$ cat config.mk
export PLATFORM = ihp-sg13g2
export DESIGN_NAME = mux_scan_sequencer_flat
export DESIGN_NICKNAME = d
export VERILOG_FILES = /design/src/rtl/mux_scan_sequencer_pkg.sv /design/src/rtl/mux_scan_sequencer_if.sv /design/src/rtl/mux_scan_sequencer_dwell_counter.sv /design/src/rtl/mux_scan_sequencer.sv /design/src/flat_wrapper.sv
export SDC_FILE = /design/constraint.sdc
export NUM_CORES = 1
export LEC_CHECK = 0
export BUFFER_PORTS_ARGS = -buffer_cell sg13g2_buf_4
export CAP_MARGIN = 20
export CORE_MARGIN = 20
export CORE_UTILIZATION = 40
export CTS_CLUSTER_DIAMETER = 120
export CTS_CLUSTER_SIZE = 7
export DETAILED_ROUTE_END_ITERATION = 12
export HOLD_SLACK_MARGIN = 0.05
export PLACE_DENSITY = 0.59
export SYNTH_ARGS = -nofsm -noshare
export SYNTH_HDL_FRONTEND = slang
export SYNTH_SLANG_ARGS = --single-unit
$ cat constraint.sdc
create_clock -name clk -period 1.9 [get_ports clk]
set_input_delay 0.38 -clock clk [delete_from_list [all_inputs] [get_ports clk]]
set_output_delay 0.38 -clock clk [all_outputs]
set_load 0.01 [all_outputs]
$ cat src/rtl/mux_scan_sequencer_pkg.sv
// Shared types and sizes for the mux scan sequencer: FSM states and channel/frame widths.
package mux_scan_pkg;

    typedef enum logic [1:0] {
        IDLE = 2'd0,
        SCAN = 2'd1,
        OUT  = 2'd2
    } state_t;

    localparam int NUM_CH  = 4;
    localparam int SEL_W   = 2;
    localparam int FRAME_W = NUM_CH;

    function automatic logic frame_parity_of(input logic [FRAME_W-1:0] f);
        return ^f;
    endfunction

endpackage

$ cat src/rtl/mux_scan_sequencer_if.sv
// Frame output channel of the mux scan sequencer.
// With SCAN_PARITY_EN defined the channel also carries frame_parity.
interface mux_scan_sequencer_if;
    import mux_scan_pkg::*;

    // Handshake: a frame transfers on a rising edge where frame_valid and
    // frame_ready are both 1; frame stays stable while frame_valid=1 and
    // frame_ready=0, and frame_valid never drops before acceptance.
    logic [FRAME_W-1:0] frame;
    logic               frame_valid;
    logic               frame_ready;
`ifdef SCAN_PARITY_EN
    logic               frame_parity;

    modport master (output frame, output frame_valid, output frame_parity, input frame_ready);
    modport slave  (input frame, input frame_valid, input frame_parity, output frame_ready);
`else
    modport master (output frame, output frame_valid, input frame_ready);
    modport slave  (input frame, input frame_valid, output frame_ready);
`endif

endinterface

$ cat src/rtl/mux_scan_sequencer_dwell_counter.sv
// Dwell timer: counts up while enabled and flags the last cycle of a DWELL-long period.
module dwell_counter #(
    parameter int DWELL = 4
) (
    input  logic clk,
    input  logic rst,
    input  logic clear,
    input  logic enable,
    output logic terminal
);

    localparam logic [7:0] LAST = 8'(DWELL - 1);

    logic [7:0] count;

    assign terminal = (count == LAST);

    always_ff @(posedge clk) begin
        if (rst || clear) begin
            count <= 8'd0;
        end else if (enable) begin
            count <= terminal ? 8'd0 : count + 8'd1;
        end
    end

endmodule

$ cat src/rtl/mux_scan_sequencer.sv
// Steps a 4:1 mux select through all channels, samples y after DWELL cycles each,
// and hands the 4-bit frame downstream. Optional macro: SCAN_PARITY_EN adds frame_parity.
module mux_scan_sequencer
    import mux_scan_pkg::*;
#(
    parameter int DWELL = 4
) (
    input  logic             clk,
    input  logic             rst,
    input  logic             start,
    input  logic             continuous,
    output logic [SEL_W-1:0] sel,
    input  logic             y,
    output logic             busy,
    output state_t           state_dbg,
    mux_scan_sequencer_if.master fr_if
);

    localparam logic [SEL_W-1:0] LAST_SEL = SEL_W'(NUM_CH - 1);

    state_t             state;
    state_t             state_nxt;
    logic               cnt_clear;
    logic               cnt_en;
    logic               terminal;
    logic               frame_valid_c;
    logic               scan_tick;
    logic [FRAME_W-1:0] shadow;
    logic [FRAME_W-1:0] shadow_nxt;
    logic [FRAME_W-1:0] frame_q;

    dwell_counter #(.DWELL(DWELL)) u_dwell (
        .clk      (clk),
        .rst      (rst),
        .clear    (cnt_clear),
        .enable   (cnt_en),
        .terminal (terminal)
    );

    assign scan_tick = cnt_en && terminal;

    always_ff @(posedge clk) begin
        if (rst) begin
            state <= IDLE;
        end else begin
            state <= state_nxt;
        end
    end

    always_comb begin
        state_nxt = state;
        case (state)
            IDLE: if (start) state_nxt = SCAN;
            SCAN: if (scan_tick && sel == LAST_SEL) state_nxt = OUT;
            OUT:  if (fr_if.frame_ready) state_nxt = continuous ? SCAN : IDLE;
            default: state_nxt = IDLE;
        endcase
    end

    // The counter is held clear outside SCAN so every scan starts from count 0.
    always_comb begin
        busy          = 1'b0;
        frame_valid_c = 1'b0;
        cnt_en        = 1'b0;
        cnt_clear     = 1'b1;
        case (state)
            SCAN: begin
                busy      = 1'b1;
                cnt_en    = 1'b1;
                cnt_clear = 1'b0;
            end
            OUT: begin
                busy          = 1'b1;
                frame_valid_c = 1'b1;
            end
            default: ;
        endcase
    end

    // The last channel's sample is folded in on the same edge that publishes the frame.
    always_comb begin
        shadow_nxt      = shadow;
        shadow_nxt[sel] = y;
    end

    always_ff @(posedge clk) begin
        if (rst) begin
            sel     <= '0;
            shadow  <= '0;
            frame_q <= '0;
        end else begin
            case (state)
                SCAN: begin
                    if (scan_tick) begin
                        shadow <= shadow_nxt;
                        if (sel == LAST_SEL) begin
                            frame_q <= shadow_nxt;
                        end else begin
                            sel <= sel + SEL_W'(1);
                        end
                    end
                end
                OUT: if (fr_if.frame_ready) sel <= '0;
                default: sel <= '0;
            endcase
        end
    end

`ifdef SCAN_PARITY_EN
    logic parity_q;

    always_ff @(posedge clk) begin
        if (rst) begin
            parity_q <= 1'b0;
        end else if (scan_tick && sel == LAST_SEL) begin
            parity_q <= frame_parity_of(shadow_nxt);
        end
    end

    assign fr_if.frame_parity = parity_q;
`endif

    assign fr_if.frame       = frame_q;
    assign fr_if.frame_valid = frame_valid_c;
    assign state_dbg         = state;

endmodule
$ cat src/flat_wrapper.sv
// flat-port wrapper written by rule: the top's interface ports become plain ports
module mux_scan_sequencer_flat import mux_scan_pkg::*;
#(
    parameter int DWELL = 4
)
  (clk, rst, start, continuous, sel, y, busy, state_dbg, fr_if_frame, fr_if_frame_valid, fr_if_frame_ready);
  mux_scan_sequencer_if fr_if_i ();
  input  logic clk;
  input  logic rst;
  input  logic start;
  input  logic continuous;
  output logic [SEL_W-1:0] sel;
  input  logic y;
  output logic busy;
  output state_t state_dbg;
  output wire logic [$bits(fr_if_i.frame)-1:0] fr_if_frame;
  output wire logic [$bits(fr_if_i.frame_valid)-1:0] fr_if_frame_valid;
  input wire logic [$bits(fr_if_i.frame_ready)-1:0] fr_if_frame_ready;
  assign fr_if_frame = fr_if_i.frame;
  assign fr_if_frame_valid = fr_if_i.frame_valid;
  assign fr_if_i.frame_ready = fr_if_frame_ready;
  mux_scan_sequencer #(.DWELL(DWELL)) u_core (.clk(clk), .rst(rst), .start(start), .continuous(continuous), .sel(sel), .y(y), .busy(busy), .state_dbg(state_dbg), .fr_if(fr_if_i));
endmodule
==> results of run 1 <==
-- critical path: stages (launching register included) --
cell	delay (ns)
dfrbpq_1	0.23
nand2b_1	0.17
nand2_1	0.08
buf_4	0.10
-- kinds of logic (layout without fill, tap and decap cells) --
kind of cell,count (synthesis),after routing,share of synthesized area [%]
other,1,19,0.423
AND/OR/NAND/NOR,54,54,28.4
multiplexers,4,4,4.23
XOR/XNOR,6,6,5.07
buffers and inverters,6,28,2.01
AO/OA/AOI/OAI,10,10,5.60
flip-flops,19,19,54.2
-- power by group --
| part | switching, mW | internal, mW |
|---|---|---|
| Combinational | 0.0143 | 0.0129 |
| Sequential | 0.00235 | 0.540 |
| Clock | 0.0860 | 0.0539 |
| Total | 0.103 | 0.607 |
-- layout make-up --
| type | count | area [um2] |
|---|---|---|
| clock buffer | 5 | 45.4 |
| inverter | 5 | 27.2 |
| sequential | 19 | 931 |
| fill | 232 | 1830 |
| timing repair buffer | 17 | 232 |
| multi-input combinational | 74 | 744 |
| tie | 19 | 138 |
| clock inverter | 1 | 5.44 |
-- layer usage --
metal | vias to the layer above | track usage [%]
Metal2 | 286 | 9.37
Metal1 | 410 | -
Metal5 | - | 0
Metal3 | 6 | 5.71
Metal4 | 0 | 0
-- final timing paths --
kind                                                           end  slack (ns)  cells after the start                                  from
worst max register to register  u_core.fr_if.frame[2]$_SDFFE_PP0P_        0.77                      5  u_core.u_dwell.count[0]$_SDFFE_PP0P_
worst max-delay path                                          busy        0.75                      3      u_core.state_dbg[0]$_SDFFE_PP0P_
worst min register to register  u_core.fr_if.frame[3]$_SDFFE_PP0P_        0.31                      2    u_core.fr_if.frame[3]$_SDFFE_PP0P_
worst min-delay path            u_core.fr_if.frame[3]$_SDFFE_PP0P_        0.31                      2    u_core.fr_if.frame[3]$_SDFFE_PP0P_
-- synth_stat cells (all sizes together) --
cell	instances	area, um2
and2	1	9.07
nor3	9	81.6
dfrbpq	19	931
nor2b	6	54.4
a21o	1	12.7
nand3	2	18.1
nand3b	2	25.4
nand4	1	10.9
o21ai	4	36.3
nor4	2	32.7
nand2b	4	36.3
nor2	17	127
xor2	1	14.5
tiehi	1	7.26
mux2	4	72.6
a22oi	1	10.8
or4	2	30.8
nand2	8	61.7
xnor2	5	72.6
buf	1	7.26
inv	5	27.2
a21oi	4	36.3
-- registers in the layout, summed over array words and instances (netlist names) --
register              cells
u_core.u_dwell.count      8
u_core.shadow             3
u_core.sel                2
u_core.state_dbg          2
u_core.fr_if.frame        4
==> flow_summary.json, run 1 <==
{
  "run_status": "finished, final reports clean",
  "antennaDiodeCount": 0,
  "post-route-min-period_ns": 1.15,
  "wl_metal2_um": 1460,
  "leakage_nw": 121,
  "final_util_pct": 53.8,
  "min_path_type": "flop to flop",
  "taps": 0,
  "cts_tree": "done",
  "slew_headroom_pct": 90.9,
  "io_pins": 16,
  "final_cell_mix": "19 x dfrbpq_1, 19 x tiehi, 16 x nor2_1, 15 x buf_4, 9 x nor3_1",
  "layout.cells.non_filler": 140,
  "path_class": "flop to output port",
  "dr_wl_metal3_um": 1120,
  "cts-root-buf": "buf_2",
  "fin_crit_sh_pct": 60.7,
  "finalMaxSlewViolations": 0,
  "start_kind": "flop",
  "syn2layout_area_growth_pct": 23.7,
  "drtAntennaViolNets": 0,
  "crit_arrival_ns": 0.77,
  "h-tree-depth": 2,
  "rows": 16,
  "finalSetupViolCount": 0,
  "end_kind": "output port",
  "die_w_um": 106,
  "fin_ws_ns": 0.747,
  "cts_buffer_depth": 2,
  "dp_hpwl_um": 2080,
  "route.vias.total": 702,
  "maxCapViolations": 0,
  "report.power.total_mw": 0.710,
  "grt_start_max_net_pins": 9,
  "worst_pin_slew_ns": 0.229,
  "path_clk_slew_ns": 0.05,
  "insertion_delay_ns": 0.20,
  "ys_seq_elements": 19,
  "finalHoldViolCount": 0,
  "irDropWorstVdd_mv": 2.47,
  "netlist_area_mm2": 0.00172,
  "yosysWarningCount": 1,
  "fin_hold_ws_ns": 0.306,
  "drv_fanout": 0,
  "fin_area_mm2": 0.00212,
  "syn_inst": 100,
  "cts_resized": 0,
  "place_ws_ns": 0.780,
  "skew_ns": 0.00759,
  "dieArea_mm2": 0.0111,
  "grt_overflow_total": 0,
  "wirelength_um": 2610,
  "grt_pass1_vias": 734,
  "ys_types": 26,
  "hold_buffers": 0,
  "place_inst": 134,
  "path_max_fanout": 6,
  "grt_usage_pct": 3.65,
  "placed_area_mm2": 0.00207,
  "drt_first_pass_iters": 4,
  "core_mm2": 0.00395,
  "portBuffers": 15,
  "drc": 0,
  "layout-drive-gt1-share_pct": 17.1,
  "drt_iter0_drc": 49,
  "post-cts-setup-buffers": 0,
  "grt_antenna_before_repair": 0,
  "cts_sinks": 19,
  "start_util_pct": 43.5,
  "top_layer_used": "Metal4",
  "viasPerCell": 5.01,
  "critical_path_required_ns": 1.52,
  "rsz0062_at_grt": "false",
  "fp.dieH_um": 106,
  "wl_per_cell_um": 18.6,
  "fin_nets": 147,
  "syn_area_per_cell_um2": 17.2,
  "cts-buffers-inserted": 5,
  "grt_pass1_wl_um": 4200,
  "fmax_mhz": 867,
  "powerDensity_mw_per_mm2": 334,
  "gp_congestion": 0.453,
  "setup_tns_ns": 0,
  "wl_metal4_um": 32,
  "synth_seq_area_share_pct": 54.2
}
(Power assumes the default switching activity.)
==> run 2: changes to the inputs <==
Settings changed: ABC_AREA from default to 1, PLACE_DENSITY 0.59 to 0.61.
Clock period 1.9 ns to 1 ns, I/O delays scaled along.
==> run 2 against run 1 <==
Global-route usage is 0.24 points higher. Sequential share of layout area is 2.9 points lower. Combinational power grew to 5.0 times the previous value. Design area is 7.9% higher. Cell count is 24% higher. Worst hold slack worse by 0.15 ns. Register-to-register slack worse by 0.72 ns. Core utilization is 3.4 points higher.
==> flow_summary.json, run 2 <==
{
  "wl_per_cell_um": 16.1,
  "netlist_area_mm2": 0.00177,
  "wl_metal4_um": 12,
  "placed_area_mm2": 0.00218,
  "grt_pass1_wl_um": 4640,
  "layout.cells.non_filler": 174,
  "cts-root-buf": "buf_2",
  "maxCapViolations": 0,
  "ys_seq_elements": 19,
  "grt_pass1_vias": 884,
  "run_status": "finished, final reports clean",
  "post-route-min-period_ns": 0.950,
  "syn_inst": 124,
  "mostFrequentLayoutCell": "nor2_1",
  "crit_start": "u_core.u_dwell.count[1]$_SDFFE_PP0P_",
  "rr_endpoint": "u_core.fr_if.frame[2]$_SDFFE_PP0P_",
  "final_util_pct": 57.2,
  "leakage_nw": 116,
  "wirelength_um": 2800,
  "drc": 0,
  "p_clk_share_pct": 18.3,
  "cts_buffer_depth": 2,
  "path_class": "flop to flop",
  "drt_iter0_drc": 25,
  "r2r-start": "u_core.u_dwell.count[1]$_SDFFE_PP0P_",
  "antennaDiodeCount": 0,
  "grt_usage_pct": 3.89,
  "gp_congestion": 0.483,
  "ys_types": 20,
  "grt_overflow_total": 0,
  "metal3_usage_pct": 7.37,
  "start_util_pct": 44.2,
  "yosys.area.top_type": "dfrbpq_1",
  "rrSetupSlack_ns": 0.05,
  "synthTopCellsByArea": "dfrbpq_1 53%, nor2_1 9.4%, nand2_1 7.0%",
  "synthFlopType": "dfrbpq_1",
  "crit_arrival_ns": 1.01,
  "end_kind": "flop",
  "powerDensity_mw_per_mm2": 636,
  "rsz0062_at_grt": "true",
  "core_mm2": 0.00401,
  "route.vias.total": 853,
  "fill_cells": 237,
  "grt_start_max_net_pins": 8,
  "largest_register_ffs": 8,
  "grtUsagemetal4_pct": 0,
  "viasPerCell": 4.90,
  "dp_hpwl_um": 2230,
  "path_max_fanout": 6,
  "syn_area_per_cell_um2": 14.3,
  "path_clk_slew_ns": 0.06,
  "fmax_mhz": 1050,
  "fin_crit_sh_pct": 95.0,
  "regMostFlops": "u_core.u_dwell.count",
  "synth.top_cell.area_share_pct": 52.6,
  "place_inst": 165,
  "synth_common_cells": "23 x nor2_1, 19 x dfrbpq_1, 17 x inv_1, 17 x nand2_1, 10 x nor3_1",
  "synth_seq_area_share_pct": 52.6,
  "worst_pin_slew_ns": 0.135,
  "finalSetupViolCount": 0,
  "combPwrFrac_pct": 9.3,
  "yosysMostFrequentCell": "nor2_1",
  "drtAntennaViolNets": 0,
  "yosysWarningCount": 1,
  "fin_nets": 181,
  "dr_wl_metal3_um": 1480,
  "rows": 16,
  "insertion_delay_ns": 0.19,
  "start_kind": "flop",
  "io_pins": 16,
  "slew_headroom_pct": 94.6,
  "finalMaxSlewViolations": 0,
  "fp.dieH_um": 107,
  "portBuffers": 15,
  "cts_tree": "done",
  "taps": 0,
  "grt_antenna_before_repair": 0,
  "die_w_um": 107,
  "dieArea_mm2": 0.0113,
  "p_sw_share_pct": 17.1,
  "place_ws_ns": 0.0356,
  "critical_path_required_ns": 1.06,
  "layout-drive-gt1-share_pct": 25.3,
  "internal-power_mw": 1.21,
  "min_to": "u_core.state_dbg[0]$_SDFFE_PP0P_",
  "fin_area_mm2": 0.00229,
  "reg2reg_depth": 9,
  "drv_fanout": 0,
  "wl_metal2_um": 1310,
  "fin_ws_ns": 0.0503,
  "drt_first_pass_iters": 4,
  "hold_path.startpoint": "rst",
  "syn2layout_area_growth_pct": 29.4,
  "min_path_cells": 2,
  "skew_ns": 0.00729,
  "grtUsagemetal2_pct": 8.23,
  "cts-buffers-inserted": 5,
  "cts_sinks": 19,
  "finalHoldViolCount": 0,
  "h-tree-depth": 2,
  "setup_tns_ns": 0,
  "pwr-share-seq_pct": 72.3,
  "min_path_type": "primary input to flop",
  "irDropWorstVdd_mv": 3.93,
  "grt_busiest_layer": "Metal2",
  "final_cell_mix": "22 x nor2_1, 19 x tiehi, 16 x inv_1, 15 x buf_4, 15 x dfrbpq_1",
  "switchingPower_mw": 0.249
}
## run 2: cell types whose count changed in the layout (fill, tap and decap cells not counted), sizes merged, moves of 2 or more
cell,before,now
nand2,8,20
nand2b,4,1
or4,2,0
xnor2,5,0
a21oi,4,9
inv,6,20
o21ai,4,6
nor2,17,27
mux2,4,0
buf,22,31
## run 2: power by group through the flow
stage                     Clock (mW)  Sequential (mW)  Combinational, mW
after global placement             0             1.07              0.127
final                          0.267             1.05              0.136
after global routing           0.312             1.05              0.154
after detailed placement           0             1.07              0.128
after CTS                      0.280             1.05              0.129
after floorplan                    0             1.07             0.0690
## run 2: metal layers
metal   up-vias  part of all wire, %
Metal5        -                    0
Metal4        0                 0.43
Metal3        4                   53
Metal2      362                   47
Metal1      487                    -
## run 2: per-stage QoR
| stage | hold WS [ns] | total power, mW |
|---|---|---|
| 2_1_floorplan | 0.253 | 1.14 |
| 3_3_place_gp | 0.271 | 1.19 |
| 3_5_place_dp | 0.280 | 1.20 |
| 4_1_cts | 0.141 | 1.46 |
| 5_1_grt | 0.128 | 1.52 |
| 6_report | 0.151 | 1.46 |
## run 2: kinds of logic after synthesis
| family | Yosys count | share of synthesized area [%] |
|---|---|---|
| other | 1 | 0.410 |
| flip-flops | 19 | 52.6 |
| AO/OA/AOI/OAI | 15 | 7.68 |
| buffers and inverters | 19 | 6.25 |
| AND/OR/NAND/NOR | 70 | 33.1 |
## run 2: worst max path at each step
stage,to,cells after the start
after floorplan,u_core.fr_if.frame[0]$_SDFFE_PP0P_,8
after global placement,u_core.fr_if.frame[0]$_SDFFE_PP0P_,9
after global routing,u_core.fr_if.frame[2]$_SDFFE_PP0P_,9
final,u_core.fr_if.frame[2]$_SDFFE_PP0P_,9
after CTS,busy,4
after detailed placement,u_core.fr_if.frame[2]$_SDFFE_PP0P_,9
## run 2: final cells by class
type | count | area, um2 | area share, %
timing repair buffer | 26 | 303 | 13.2
clock buffer | 5 | 45.4 | 1.98
multi-input combinational | 85 | 744 | 32.5
sequential | 19 | 938 | 40.9
clock inverter | 1 | 5.44 | 0.238
tie | 19 | 138 | 6.02
inverter | 19 | 118 | 5.15
## run 2: repair_timing
item,CTS,global route
gates resized for setup,0,15
setup buffers,0,3
setup endpoints to repair,0,12
hold buffers,0,0
## run 2: critical path: stages (launching register included)
cell and delay (ns):
dfrbpq_1 0.20, nand2_2 0.08, inv_4 0.04, nand2_2 0.04, nor2_2 0.10, nand3_1 0.10
buf_2 0.12, inv_4 0.04, nor2_1 0.03, nor3_1 0.07
==> run 3: changes to the inputs <==
Settings changed: HOLD_SLACK_MARGIN 0.05 to 0.08, PLACE_DENSITY 0.61 to default.
==> run 3 against run 2 <==
Clock power down 2%. Setup slack worse by 0.020 ns. Sequential cell count unchanged. Wire length up 1.1%. Clock-buffer cell count unchanged. Worst hold slack better by 0.012 ns. Cell count unchanged. Power down 0.71%. Die area unchanged. Sequential share of layout area up 0.18 points.
==> flow_summary.json, run 3 (synthesis results as in run 2) <==
{
  "slew_headroom_pct": 93.6,
  "taps": 0,
  "path_clk_slew_ns": 0.06,
  "post-route-min-period_ns": 0.970,
  "grt_overflow_total": 0,
  "grt_usage_pct": 3.89,
  "antennaDiodeCount": 0,
  "cts_sinks": 19,
  "cts-root-buf": "buf_2",
  "layout.cells.non_filler": 174,
  "fin_nets": 181,
  "finalHoldViolCount": 0,
  "start_util_pct": 44.2,
  "fin_crit_sh_pct": 97.0,
  "layout-drive-gt1-share_pct": 24.7,
  "powerDensity_mw_per_mm2": 633,
  "insertion_delay_ns": 0.19,
  "drt_iter0_drc": 33,
  "grt_pass1_wl_um": 4670,
  "rsz0062_at_grt": "true",
  "reg2reg_depth": 9,
  "hold_buffers": 0,
  "drt_first_pass_iters": 3,
  "dieArea_mm2": 0.0113,
  "cts-buffers-inserted": 5,
  "fmax_mhz": 1030,
  "metal3_usage_pct": 7.08,
  "dp_hpwl_um": 2210,
  "cts_tree": "done",
  "drc": 0,
  "maxCapViolations": 0,
  "grt_pass1_vias": 906,
  "min_path_cells": 2,
  "drtAntennaViolNets": 0,
  "grtUsagemetal4_pct": 0,
  "skew_ns": 0.00347,
  "start_kind": "flop",
  "wl_per_cell_um": 16.3,
  "setup_tns_ns": 0,
  "wirelength_um": 2830,
  "fin_ws_ns": 0.0300,
  "final_cell_mix": "21 x nor2_1, 19 x tiehi, 17 x inv_1, 16 x nand2_1, 15 x buf_4",
  "path_max_fanout": 5,
  "gp_congestion": 0.483,
  "route.vias.total": 851,
  "viasPerCell": 4.89,
  "cts_buffer_depth": 2,
  "worst_pin_slew_ns": 0.162,
  "place_inst": 162,
  "finalMaxSlewViolations": 0,
  "grt_busiest_layer": "Metal2",
  "min_path_type": "primary input to flop",
  "rows": 16,
  "core_mm2": 0.00401,
  "grtUsagemetal2_pct": 8.63,
  "end_kind": "flop",
  "crit_arrival_ns": 1.05,
  "regMostFlops": "u_core.u_dwell.count",
  "run_status": "finished, final reports clean",
  "fp.dieH_um": 107,
  "path_class": "flop to flop",
  "critical_path_required_ns": 1.08,
  "grt_antenna_before_repair": 0,
  "mostFrequentLayoutCell": "nor2_1",
  "place_ws_ns": 0.0205,
  "syn2layout_area_growth_pct": 29.1,
  "finalSetupViolCount": 0,
  "largest_register_ffs": 8,
  "portBuffers": 15,
  "leakage_nw": 117,
  "h-tree-depth": 2,
  "io_pins": 16,
  "grt_start_max_net_pins": 8,
  "drv_fanout": 0,
  "die_w_um": 107,
  "irDropWorstVdd_mv": 6.78
}
==> run 3: cell type report <==
class / instances / area (um2)
clock inverters: 1 / 5.44
flip-flops and latches: 19 / 940
multi-input cells: 85 / 744
inverters: 19 / 112
fillers: 236 / 1720
repair buffers: 26 / 301
tie cells: 19 / 138
clock buffers: 5 / 45.4
==> run 3: worst paths after layout <==
path / to / start / slack, ns
worst max-delay path: u_core.fr_if.frame[3]$_SDFFE_PP0P_ / u_core.u_dwell.count[0]$_SDFFE_PP0P_ / 0.03
worst min-delay path: u_core.state_dbg[1]$_SDFFE_PP0P_ / rst / 0.16
worst max register to register: u_core.fr_if.frame[3]$_SDFFE_PP0P_ / u_core.u_dwell.count[0]$_SDFFE_PP0P_ / 0.03
worst min register to register: u_core.u_dwell.count[0]$_SDFFE_PP0P_ / u_core.u_dwell.count[0]$_SDFFE_PP0P_ / 0.28
==> run 3: power by group <==
part	internal (mW)	switching (mW)	total [mW]
clock network	0.102	0.160	0.262
registers	1.04	0.00862	1.05
logic	0.0583	0.0735	0.132
total	1.20	0.242	1.45
==> run 3: metrics by stage <==
| stage | util (%) | total power, mW | hold WS (ns) | cell area, um2 |
|---|---|---|---|---|
| after floorplan | - | 1.14 | 0.253 | 1900 |
| after global placement | 53.8 | 1.19 | 0.270 | 2160 |
| after detailed placement | 53.8 | 1.19 | 0.289 | 2160 |
| after CTS | 55.1 | 1.45 | 0.153 | 2210 |
| after global routing | 57.1 | 1.51 | 0.139 | 2290 |
| final | 57.1 | 1.45 | 0.163 | 2290 |
==> run 3: timing repair <==
item,CTS,global route
setup buffers,0,6
pin swaps,0,3
setup endpoints to repair,1,13
gates resized for setup,1,12
==> run 3: layer usage <==
metal / wire (um) / up-vias
Metal5: 0 / -
Metal4: 32 / 0
Metal2: 1380 / 356
Metal3: 1420 / 10
Metal1: - / 485
==> run 3: critical path, cell delays in order, from the launching register on <==
cell,delay [ns]
dfrbpq_2,0.21
nand2_2,0.07
inv_4,0.04
nand2_2,0.04
nor2_2,0.10
nand3_1,0.10
buf_2,0.10
buf_1,0.08
o21ai_1,0.08
nor2_1,0.04
